==> config.mk <==
export PLATFORM = asap7
export DESIGN_NAME = vga_sync_color_gen
export DESIGN_NICKNAME = d
export VERILOG_FILES = /design/src/rtl/vga_sync_color_gen.sv
export SDC_FILE = /design/constraint.sdc
export NUM_CORES = 1
export LEC_CHECK = 0
export ABC_AREA = 1
export BUFFER_PORTS_ARGS = -buffer_cell BUFx4_ASAP7_75t_R
export CAP_MARGIN = 10
export CORE_ASPECT_RATIO = 0.7
export CORE_MARGIN = 1.5
export CORE_UTILIZATION = 47
export CORNER = WC
export DETAILED_ROUTE_END_ITERATION = 16
export PLACE_DENSITY = 0.66
export SLEW_MARGIN = 25
export SYNTH_ARGS = -nofsm -noshare
export SYNTH_HDL_FRONTEND = slang
export SYNTH_SLANG_ARGS = --single-unit
==> constraint.sdc <==
# times in ps, capacitances in fF
create_clock -name reloj -period 480 [get_ports reloj]
set_input_delay 144 -clock reloj [delete_from_list [all_inputs] [get_ports reloj]]
set_output_delay 144 -clock reloj [all_outputs]
set_load 1 [all_outputs]
==> src/rtl/vga_sync_color_gen.sv <==
// vga_sync_color_gen
//   Parametrised VGA timing and colour generator. A mod-DIV divider produces
//   the pixel strobe, which advances the horizontal/vertical counters. The
//   sync, active-video and colour outputs are registered on that strobe from
//   the decode of the current position, so they trail qh/qv by one pixel.
//   Three push-buttons are synchronised and debounced, and each accepted
//   press toggles its colour channel enable.
//
// Ports
//   reloj                    system clock
//   resetM                   asynchronous active-low reset
//   boton_r/g/b              raw active-high push-buttons
//   bit_fuente               font/mosaic bit for the current qh/qv
//   qh, qv                   pixel / line counters
//   pixel_tick               one-cycle strobe every DIV cycles
//   frame_start              strobe on the tick that wraps to (0,0)
//   h_sync, v_sync           registered syncs, asserted level SYNC_POL
//   video_on                 registered active-video flag
//   r, g, b                  registered colour channels
module vga_sync_color_gen #(
  parameter int H_ACTIVE   = 640,
  parameter int H_FP       = 16,
  parameter int H_SYNC     = 96,
  parameter int H_BP       = 48,
  parameter int V_ACTIVE   = 480,
  parameter int V_FP       = 10,
  parameter int V_SYNC     = 2,
  parameter int V_BP       = 33,
  parameter bit SYNC_POL   = 1'b0,
  parameter int DIV        = 4,
  parameter int COLOR_W    = 4,
  parameter int CNT_W      = 10,
  parameter int DEB_CYCLES = 1000000
) (
  input  logic               reloj,
  input  logic               resetM,
  input  logic               boton_r,
  input  logic               boton_g,
  input  logic               boton_b,
  input  logic               bit_fuente,
  output logic [CNT_W-1:0]   qh,
  output logic [CNT_W-1:0]   qv,
  output logic               pixel_tick,
  output logic               frame_start,
  output logic               h_sync,
  output logic               v_sync,
  output logic               video_on,
  output logic [COLOR_W-1:0] r,
  output logic [COLOR_W-1:0] g,
  output logic [COLOR_W-1:0] b
);

  localparam int H_TOTAL  = H_ACTIVE + H_FP + H_SYNC + H_BP;
  localparam int V_TOTAL  = V_ACTIVE + V_FP + V_SYNC + V_BP;
  localparam int HS_START = H_ACTIVE + H_FP;
  localparam int HS_END   = HS_START + H_SYNC;
  localparam int VS_START = V_ACTIVE + V_FP;
  localparam int VS_END   = VS_START + V_SYNC;
  localparam int DIV_W    = (DIV > 1) ? $clog2(DIV) : 1;
  localparam int DEB_W    = $clog2(DEB_CYCLES + 1);

  localparam logic [DIV_W-1:0] DIV_LAST = DIV_W'(DIV - 1);
  localparam logic [CNT_W-1:0] H_LAST   = CNT_W'(H_TOTAL - 1);
  localparam logic [CNT_W-1:0] V_LAST   = CNT_W'(V_TOTAL - 1);
  localparam logic [DEB_W-1:0] DEB_LAST = DEB_W'(DEB_CYCLES - 1);

  // Window test done in int so an end bound equal to the total still fits.
  function automatic logic in_window(input logic [CNT_W-1:0] pos, input int lo, input int hi);
    return (int'(pos) >= lo) && (int'(pos) < hi);
  endfunction

  function automatic logic sync_level(input logic active);
    return active ? SYNC_POL : ~SYNC_POL;
  endfunction

  function automatic logic [COLOR_W-1:0] channel_fill(input logic on);
    return {COLOR_W{on}};
  endfunction

  logic [DIV_W-1:0] div_cnt;
  logic             h_last;
  logic             v_last;
  logic             hs_d;
  logic             vs_d;
  logic             von_d;
  logic             lit_d;

  logic [2:0]       btn_raw;
  logic [2:0]       btn_meta;
  logic [2:0]       btn_sync;
  logic [2:0]       btn_acc;
  logic [2:0]       en;
  logic [DEB_W-1:0] deb_cnt [3];

  // Gated by resetM so the strobe is low while reset is held, even at DIV=1.
  assign pixel_tick  = resetM && (div_cnt == DIV_LAST);
  assign h_last      = (qh == H_LAST);
  assign v_last      = (qv == V_LAST);
  assign frame_start = pixel_tick && h_last && v_last;

  assign hs_d  = in_window(qh, HS_START, HS_END);
  assign vs_d  = in_window(qv, VS_START, VS_END);
  assign von_d = in_window(qh, 0, H_ACTIVE) && in_window(qv, 0, V_ACTIVE);
  assign lit_d = von_d && bit_fuente;

  assign btn_raw = {boton_b, boton_g, boton_r};

  // Stage p0: pixel divider and position counters
  always_ff @(posedge reloj or negedge resetM) begin
    if (!resetM) begin
      div_cnt <= '0;
      qh      <= '0;
      qv      <= '0;
    end else begin
      if (div_cnt == DIV_LAST) begin
        div_cnt <= '0;
      end else begin
        div_cnt <= div_cnt + 1'b1;
      end
      if (pixel_tick) begin
        if (h_last) begin
          qh <= '0;
          qv <= v_last ? '0 : qv + 1'b1;
        end else begin
          qh <= qh + 1'b1;
        end
      end
    end
  end

  // Stage p1: outputs registered from the pre-advance decode
  always_ff @(posedge reloj or negedge resetM) begin
    if (!resetM) begin
      h_sync   <= ~SYNC_POL;
      v_sync   <= ~SYNC_POL;
      video_on <= 1'b0;
      r        <= '0;
      g        <= '0;
      b        <= '0;
    end else if (pixel_tick) begin
      h_sync   <= sync_level(hs_d);
      v_sync   <= sync_level(vs_d);
      video_on <= von_d;
      r        <= channel_fill(lit_d && en[0]);
      g        <= channel_fill(lit_d && en[1]);
      b        <= channel_fill(lit_d && en[2]);
    end
  end

  // Button path: two-flop synchroniser, then a per-channel mismatch counter.
  // The accepted level flips after DEB_CYCLES consecutive mismatches; only
  // a flip to 1 toggles the channel enable.
  always_ff @(posedge reloj or negedge resetM) begin
    if (!resetM) begin
      btn_meta <= '0;
      btn_sync <= '0;
      btn_acc  <= '0;
      en       <= 3'b111;
      for (int i = 0; i < 3; i++) begin
        deb_cnt[i] <= '0;
      end
    end else begin
      btn_meta <= btn_raw;
      btn_sync <= btn_meta;
      for (int i = 0; i < 3; i++) begin
        if (btn_sync[i] != btn_acc[i]) begin
          if (deb_cnt[i] == DEB_LAST) begin
            btn_acc[i] <= btn_sync[i];
            deb_cnt[i] <= '0;
            if (btn_sync[i]) begin
              en[i] <= ~en[i];
            end
          end else begin
            deb_cnt[i] <= deb_cnt[i] + 1'b1;
          end
        end else begin
          deb_cnt[i] <= '0;
        end
      end
    end
  end

endmodule

==> flow_summary.json, run 1 <==
{
  "status": "finished, violations left",
  "violations": "negative setup slack",
  "crit_path_start_kind": "flop",
  "ctsHoldBuffers": 0,
  "drv_cap": 0,
  "syn_area_per_cell_sq_um": 0.139,
  "synth_top_area_share_pct": 42.9,
  "area_growth_pct": 16.4,
  "fillers": 962,
  "gp_congestion": 0.541,
  "yosysTopAreaCell": "DFFASRHQNx1",
  "cts_inserted_buffers": 9,
  "cts_num_sinks": 100,
  "grt_use_total_pct": 6.55,
  "tns_ps": -83.9,
  "cts_max_level": 3,
  "arrival_ps": 404,
  "whs_path_depth": 1,
  "grt_pass1_wl_mm": 2.47,
  "fp-row-count": 42,
  "synth_top_flop_cell": "DFFASRHQNx1",
  "synth_area_leaders": "DFFASRHQNx1 (43%), NOR2x1 (6.8%), NAND2x1 (5.6%), INVx1 (4.9%), XOR2x2 (4.5%)",
  "rr_worst_depth": 10,
  "die_h_um": 14.5,
  "fin_skew_ps": 8.24,
  "firstDrtPassIters": 4,
  "finalCritPeriodShare_pct": 114,
  "hold_violations": 0,
  "drive_gt1_share_pct": 26.6,
  "rsz0062_at_grt": "yes",
  "ys_async_sr_fraction_pct": 100,
  "ys_ff_latch": 100,
  "wl_per_cell_um": 1.66,
  "hp-class": "primary input to flop",
  "regArea_sq_um": 37.9,
  "die_x_um": 19.4,
  "wirelength_mm": 1.48,
  "timing.reg2reg.setup_slack_ps": 30,
  "initial_utilization_pct": 47.6,
  "dp_hpwl_mm": 1.13,
  "routed_via_density": 6.30,
  "cts_root_buf": "BUFx4",
  "netlist_area_sq_um": 88.4,
  "power.density_nw_per_um2": 3010,
  "regToRegEndpoint": "qv[5]",
  "min_to": "btn_meta[0]",
  "tritoncts": "built",
  "clkSlewWorstSetupHoldPaths_ps": 44,
  "yosysSeqAreaShare_pct": 42.9,
  "drtIter0Drc": 97,
  "drc": 0,
  "grt_overflow": 0,
  "maxSlewViolCount": 0,
  "vias": 5646,
  "fp.dieArea_sq_um": 281,
  "clk_latency_ps": 98,
  "core_sq_um": 186,
  "postRouteAntennaNets": 0,
  "grt_pass1_vias": 5126,
  "r2r-start": "div_cnt[1]",
  "hold_path_startpoint": "boton_r",
  "holdWs_ps": 51.7,
  "layout.nets": 813,
  "fmax_mhz": 1830,
  "p_leak_nw": 1120,
  "grt_max_degree": 76,
  "worstPathRequired_ps": 336,
  "slew-limit-headroom_pct": 40.3,
  "ios": 43,
  "multi_input_comb_area_sq_um": 43.5,
  "cts_buffer_depth": 2,
  "vdd_drop_max_v": 0.00258,
  "cp-end-kind": "primary output",
  "pre_cts_ws_ps": -15.6,
  "setup_viol": 2,
  "finalCriticalPeriod_ps": 548,
  "synthCells": 635,
  "setup_slack_ps": -67.9,
  "criticalPathCategory": "flop to primary output",
  "yosysWarnings": 1,
  "io_buffers": 42,
  "ys_types": 34,
  "crit_path_max_fanout": 2,
  "diodes": 0,
  "worst_slew_pin_slew_ps": 191
}
[cells in the final DEF, fill, tap and decap left out, drive strengths merged]
cell type and n:
OA21 10, AND3 39, AND4 13, BUF 94, INV 114, NOR2 92, AOI21 26, AO21 34
OR4 4, XOR2 25, OAI21 28, NAND2 66, AOI211 1, AND2 29, OR3 5, NOR3 4
TIEHI 100, DFFASRHQN 100, OR2 3, OA22 1, NAND3 23, OA211 1
[how the worst max path moves through the flow]
stage	start	endpoint	cells past startpoint
floorplan	div_cnt[0]	frame_start	6
global placement	resetM	frame_start	7
detailed placement	resetM	frame_start	7
CTS	qh[8]	frame_start	6
global route	qh[8]	frame_start	6
finish	qh[8]	frame_start	6
[report_power, final]
group | switching, W | total (W) | internal (W)
logic | 0.0000369 | 0.0000671 | 0.0000293
clock network | 0.0000652 | 0.000103 | 0.0000379
registers | 0.00000738 | 0.000139 | 0.000132
[timing repair]
action / in CTS / in global routing
setup buffers: 10 / 5
endpoints found under the setup margin: 3 / 7
pin swaps: 6 / 4
resized for setup: 9 / 2
[cells by family (layout without fill, tap and decap cells)]
logic type	after synthesis	after routing	share of synthesized area, %
AND/OR/NAND/NOR	278	278	32.6
flip-flops	100	100	42.9
XOR/XNOR	25	25	4.54
buffers and inverters	130	208	7.82
other	1	100	0.0495
AO/OA/AOI/OAI	101	101	12.1
[routing by layer]
layer | track usage [%] | up-vias | part of all wire [%] | wire length (um)
M6 | 0 | 0 | 0 | 0
M4 | 1.86 | 32 | 6.3 | 94
M5 | 1.22 | 0 | 1.5 | 22
M1 | - | 2228 | - | -
M3 | 12.3 | 211 | 48 | 715
M2 | 16.7 | 3175 | 44 | 652
M7 | 0 | - | 0 | 0
[per-stage QoR]
step	total power, W	cells	area, sq um	utilization (%)
3_5_place_dp	0.000207	863	99.3	53.5
5_1_grt	0.000323	896	103	55.4
2_1_floorplan	0.000185	734	92.7	-
6_report	0.000309	896	103	55.4
3_3_place_gp	0.000206	863	99.3	53.5
4_1_cts	0.000312	889	102	54.9
[registers in the layout, indices dropped and copies added (netlist names)]
signal    cells
div_cnt       2
r             1
v_sync        1
qv           10
g             1
deb_cnt      60
video_on      1
btn_meta      3
btn_sync      3
b             1
h_sync        1
btn_acc       3
qh           10
en            3
[area by class of cell]
cell class | count | area share [%]
multi-input combinational | 404 | 42.3
sequential | 100 | 36.8
timing repair buffer | 83 | 7.78
inverter | 109 | 4.86
tie | 100 | 4.25
tap | 84 | 2.38
clock buffer | 11 | 1.13
clock inverter | 5 | 0.425
[worst max-delay path, cell delays in order (launching register included)]
cell	delay [ps]
DFFASRHQNx1	108
INVx2	22
NAND2x1	18
OR4x1	68
NOR2x2	21
AND3x1	42
BUFx4f	28
[synthesized netlist by cell type (2+ instances only)]
| cell | count |
|---|---|
| NAND3x1 | 21 |
| NAND2x1 | 57 |
| OAI21x1 | 28 |
| XOR2x2 | 25 |
| NAND2x2 | 9 |
| AND2x2 | 27 |
| AND3x1 | 38 |
| BUFx3 | 3 |
| NAND3x2 | 2 |
| DFFASRHQNx1 | 100 |
| NOR2x1 | 69 |
| AO21x1 | 34 |
| INVx1 | 99 |
| OR4x1 | 4 |
| INVx2 | 8 |
| BUFx2 | 14 |
| AOI21x1 | 26 |
| BUFx6f | 2 |
| OR2x2 | 3 |
| NOR3x1 | 4 |
| NOR2x2 | 23 |
| AND2x4 | 2 |
| OA21x2 | 10 |
| AND4x1 | 13 |
| OR3x1 | 5 |
Power figures use the tool's default switching activity.
==> inputs of run 2 (changes only) <==
CORE_UTILIZATION = 24   (was 47)
PLACE_DENSITY = unset   (was 0.66)
==> flow_summary.json, run 2 (synthesized netlist as in run 1, its figures left out) <==
{
  "status": "finished, violations left",
  "violations": "negative setup slack",
  "cts_inserted_buffers": 9,
  "rsz0062_at_grt": "yes",
  "ios": 43,
  "grt_overflow": 0,
  "cp-end-kind": "primary output",
  "largest-register": "deb_cnt",
  "power.density_nw_per_um2": 3400,
  "seq_power_share_pct": 39.7,
  "drive_gt1_share_pct": 25.9,
  "largest_register_ffs": 60,
  "fp-row-count": 59,
  "clk_latency_ps": 80,
  "vias": 5721,
  "wl_per_cell_um": 1.74,
  "vdd_drop_max_v": 0.00126,
  "core_sq_um": 365,
  "regArea_sq_um": 37.9,
  "regToRegEndpoint": "qv[4]",
  "cts_num_sinks": 100,
  "clkSlewWorstSetupHoldPaths_ps": 28,
  "internal-power_w": 0.000242,
  "p_clk_share_pct": 41.5,
  "fin_util_pct": 28.5,
  "worstPathRequired_ps": 336,
  "fillers": 1672,
  "grt_pass1_wl_mm": 2.62,
  "grt_pass1_vias": 5093,
  "wirelength_mm": 1.60,
  "fmax_mhz": 1910,
  "p_switching_w": 0.000110,
  "crit_path_start_kind": "flop",
  "fin_skew_ps": 5.46,
  "diodes": 0,
  "drv_cap": 0,
  "die_x_um": 25.9,
  "arrival_ps": 379,
  "finalCriticalPeriod_ps": 523,
  "die_h_um": 19.1,
  "drc": 0,
  "initial_utilization_pct": 24.2,
  "gp_congestion": 0.542,
  "drtIter0Drc": 84,
  "p_leak_nw": 1120,
  "maxSlewViolCount": 0,
  "routed_via_density": 6.19,
  "cts_buffer_depth": 2,
  "hold_path_startpoint": "btn_meta[2]",
  "multi_input_comb_area_sq_um": 43.5,
  "ctsHoldBuffers": 0,
  "dp_hpwl_mm": 1.24,
  "criticalPathCategory": "flop to primary output",
  "r2r-start": "div_cnt[0]",
  "switching_share_pct": 31.1,
  "setup_slack_ps": -42.6,
  "timing.reg2reg.setup_slack_ps": 23,
  "fp.dieArea_sq_um": 494,
  "reg.largest.list": "deb_cnt: 60 flops, qh: 10 flops, qv: 10 flops",
  "worst_slew_pin_slew_ps": 205,
  "layout.nets": 807,
  "firstDrtPassIters": 2,
  "hp-class": "flop to flop",
  "min_to": "btn_sync[2]",
  "area_growth_pct": 17.6,
  "finalCritPeriodShare_pct": 109,
  "combPwrFrac_pct": 18.7,
  "cts_max_level": 3,
  "pre_cts_ws_ps": -9.83,
  "grt_use_total_pct": 4.09,
  "rr_worst_depth": 10,
  "tritoncts": "built",
  "final_cell_mix": "DFFASRHQNx1 (100), TIEHIx1 (100), INVx1 (97)",
  "setup_viol": 1,
  "cts_root_buf": "BUFx8",
  "slew-limit-headroom_pct": 35.8,
  "crit_path_max_fanout": 2,
  "postRouteAntennaNets": 0,
  "io_buffers": 42,
  "whs_path_depth": 1,
  "grt_max_degree": 68,
  "hold_violations": 0
}
[run 2: worst max-delay path, stage by stage, from the launching register on]
cell and delay, ps:
DFFASRHQNx1 101, INVx2 21, NAND2x1 18, OR4x1 69, NOR2x2 23, AND3x1 40, BUFx4f 27
[run 2: power groups by stage]
| stage | registers [W] | logic [W] | clock network [W] |
|---|---|---|---|
| global placement | 0.000144 | 0.0000647 | 0 |
| finish | 0.000140 | 0.0000662 | 0.000147 |
| global route | 0.000141 | 0.0000711 | 0.000157 |
| detailed placement | 0.000144 | 0.0000646 | 0 |
| floorplan | 0.000144 | 0.0000404 | 0 |
| CTS | 0.000140 | 0.0000675 | 0.000150 |
[run 2: area by class of cell]
cell class | instances | share of cell area (%)
well taps | 118 | 3.31
tie cells | 100 | 4.21
inverters | 109 | 4.80
flip-flops and latches | 100 | 36.5
repair buffers | 77 | 6.79
clock buffers | 14 | 2.41
multi-input cells | 404 | 41.9
clock inverters | 2 | 0.140
[run 2: metrics by stage]
step	TNS [ps]	power (W)	std cells	hold WS (ps)	instance area, sq um
2_1_floorplan	0	0.000185	734	67.2	92.7
3_3_place_gp	-10.3	0.000208	900	68.2	101
3_5_place_dp	-9.83	0.000208	900	68.2	101
4_1_cts	-47.9	0.000358	924	65.7	104
5_1_grt	-70.9	0.000368	924	67.5	104
6_report	-42.6	0.000353	924	65.6	104
[run 2: worst max-delay path by stage]
stage | slack [ps] | endpoint | startpoint
finish | -43 | frame_start | qh[9]
floorplan | 23 | frame_start | div_cnt[0]
CTS | -48 | frame_start | qh[1]
global route | -62 | frame_start | qh[9]
detailed placement | -10 | frame_start | resetM
global placement | -10 | frame_start | resetM
[run 2: routing by layer]
metal	part of all wire [%]	GRT usage (%)	vias up	routed length, um
M1	-	-	2216	-
M2	48	11.2	3259	776
M3	43	6.82	212	691
M4	6.7	1.18	34	107
M5	1.8	0.915	0	29
M6	0	0	0	0
M7	0	0	-	0
[run 2: repair_timing]
item                       4_1_cts  5_1_grt
cloned                           0        0
gates resized for setup          7        2
setup endpoints to repair        2        8
pin swaps                        3        1
setup buffers                    8        0
==> inputs of run 3 (changes only) <==
ABC_AREA = unset   (was 1)
clock period = 425 ps   (was 480 ps; I/O delays follow)
==> flow_summary.json, run 3 <==
{
  "synth_top_flop_cell": "DFFASRHQNx1",
  "layout.nets": 754,
  "gr-usage-m3_pct": 7.35,
  "p_leak_nw": 1070,
  "die_h_um": 17.4,
  "reg.largest.list": "deb_cnt: 60 flops, qh: 10 flops, qv: 10 flops",
  "internal-power_w": 0.000279,
  "ys_types": 26,
  "postRouteAntennaNets": 0,
  "switching_share_pct": 31.6,
  "maxSlewViolCount": 0,
  "core_sq_um": 288,
  "layout_commonest_cell": "BUFx2",
  "timing.reg2reg.setup_slack_ps": -70,
  "io_buffers": 42,
  "criticalPathCategory": "flop to primary output",
  "routed_via_density": 5.99,
  "ys_async_sr_fraction_pct": 100,
  "die_x_um": 23.6,
  "crit_path_start_kind": "flop",
  "busiest_layer": "M2",
  "wl_per_cell_um": 1.63,
  "fp-row-count": 52,
  "cts_root_buf": "BUFx4",
  "netlist_area_sq_um": 71.0,
  "synth.most_common_cell": "DFFASRHQNx1",
  "fin_util_pct": 33.4,
  "vias": 5137,
  "drtIter0Drc": 100,
  "regArea_sq_um": 37.9,
  "drc": 0,
  "grt_pass1_wl_mm": 2.22,
  "regToRegEndpoint": "qh[7]",
  "cts_buffer_depth": 2,
  "crit_path_max_fanout": 2,
  "slew-limit-headroom_pct": 38.7,
  "largest_register_ffs": 60,
  "cts_inserted_buffers": 9,
  "grt_overflow": 0,
  "grt_max_degree": 65,
  "yosysWarnings": 1,
  "wirelength_mm": 1.40,
  "grt_use_total_pct": 4.11,
  "hp-class": "primary input to flop",
  "clkSlewWorstSetupHoldPaths_ps": 44,
  "seq_power_share_pct": 40.2,
  "fp.dieArea_sq_um": 410,
  "worst_slew_pin_slew_ps": 196,
  "final_cell_mix": "BUFx2 (117), DFFASRHQNx1 (100), TIEHIx1 (100)",
  "multi_input_comb_area_sq_um": 29.5,
  "firstDrtPassIters": 4,
  "setup_slack_ps": -143,
  "synth_top_area_share_pct": 53.4,
  "vdd_drop_max_v": 0.00253,
  "cp-end-kind": "primary output",
  "r2r-start": "qh[2]",
  "hold_path_startpoint": "boton_r",
  "grt_pass1_vias": 4587,
  "tritoncts": "built",
  "initial_utilization_pct": 24.7,
  "drv_cap": 0,
  "syn_area_per_cell_sq_um": 0.155,
  "rr_worst_depth": 8,
  "diodes": 0,
  "use_m2_pct": 10.8,
  "rsz0062_at_grt": "yes",
  "synthCells": 457,
  "status": "finished, violations left",
  "p_clk_share_pct": 32.1,
  "combPwrFrac_pct": 27.7,
  "finalCriticalPeriod_ps": 568,
  "yosysTopAreaCell": "DFFASRHQNx1",
  "fillers": 1314,
  "synth_area_leaders": "DFFASRHQNx1 (53%), AND3x1 (6.0%), OR3x1 (4.3%), NAND2x1 (4.2%), XNOR2x2 (3.8%)",
  "finalCritPeriodShare_pct": 134,
  "clk_latency_ps": 97,
  "largest-register": "deb_cnt",
  "grt_use_m4_pct": 1.51,
  "ys_ff_latch": 100,
  "area_growth_pct": 35.5,
  "cts_num_sinks": 100,
  "setup_viol": 41,
  "fin_skew_ps": 7.38,
  "hold_violations": 0,
  "place_area_sq_um": 88.4,
  "violations": "negative setup slack",
  "worstPathRequired_ps": 298,
  "min_to": "btn_meta[0]",
  "yosysSeqAreaShare_pct": 53.4,
  "synth_commonest_cells": "DFFASRHQNx1 (100), AND3x1 (49), INVx1 (49)",
  "stdcell_area_sq_um": 96.2,
  "cts_max_level": 3,
  "drive_gt1_share_pct": 42.1,
  "power.density_nw_per_um2": 4250,
  "dp_hpwl_mm": 1.01,
  "gp_congestion": 0.538,
  "ios": 43,
  "arrival_ps": 440,
  "p_switching_w": 0.000129,
  "whs_path_depth": 1,
  "fmax_mhz": 1760
}
==> run 3: cell types whose count changed after synthesis, moves of 10 or more <==
cell | previous run | this run
XNOR2x2 | 0 | 17
XOR2x2 | 25 | 15
AOI21x1 | 26 | 0
AO21x1 | 34 | 5
OR3x1 | 5 | 35
NOR2x2 | 23 | 0
NOR2x1 | 69 | 14
OR5x1 | 0 | 11
NAND2x1 | 57 | 34
NAND3x1 | 21 | 1
OR4x1 | 4 | 22
INVx1 | 99 | 49
AND3x1 | 38 | 49
==> run 3: area by class of cell <==
class	instances	area share, %
flip-flops and latches	100	39.4
well taps	104	3.15
repair buffers	201	17.7
multi-input cells	285	30.7
clock inverters	2	0.167
clock buffers	14	1.82
inverters	51	2.61
tie cells	100	4.55
==> run 3: how the worst max path moves through the flow <==
stage | start | to | slack [ps]
3_5_place_dp | resetM | frame_start | -71
3_3_place_gp | resetM | frame_start | -71
5_1_grt | qh[0] | frame_start | -160
6_report | qh[0] | frame_start | -143
2_1_floorplan | deb_cnt[1] | deb_cnt[18] | -88
4_1_cts | qh[2] | frame_start | -150
==> run 3: repair_timing <==
item	CTS	global route
setup buffers	29	37
pin swaps	24	23
resized for setup	34	44
setup endpoints to repair	65	78
hold buffers	0	0
==> run 3: kinds of logic after synthesis <==
group | after synthesis | synth area share, %
flip-flops | 100 | 53.4
XOR/XNOR | 32 | 7.23
other | 1 | 0.0616
buffers and inverters | 71 | 5.50
AND/OR/NAND/NOR | 216 | 28.0
AO/OA/AOI/OAI | 37 | 5.87
==> run 3: per-layer routing <==
metal  wire length [um]  vias to the layer above
M2                  641                     2871
M6                    0                        0
M3                  635                      211
M4                   99                       36
M7                    0                        -
M5                   22                        0
M1                    -                     2019
==> run 3: critical path, cell delays in order (launching register included) <==
cell	delay, ps
DFFASRHQNx1	103
OR4x1	61
OR5x1	82
NOR2x1	29
NAND2x1	22
INVx1	20
BUFx4f	27
==> run 3: metrics by stage <==
step	hold slack [ps]	setup WS, ps	TNS, ps	std cells	power [W]
finish	36.6	-143	-1300	857	0.000409
global route	26.6	-160	-1841	857	0.000426
CTS	32.5	-150	-1006	826	0.000402
detailed placement	69.3	-71.0	-996	782	0.000266
global placement	69.0	-71.3	-963	782	0.000266
floorplan	67.2	-88.2	-1285	556	0.000223
==> run 3: power by group through the flow <==
stage	logic, W	registers [W]	clock network (W)
finish	0.000113	0.000164	0.000131
detailed placement	0.0000968	0.000169	0
global route	0.000120	0.000165	0.000141
floorplan	0.0000491	0.000174	0
global placement	0.0000966	0.000169	0
CTS	0.000102	0.000164	0.000135
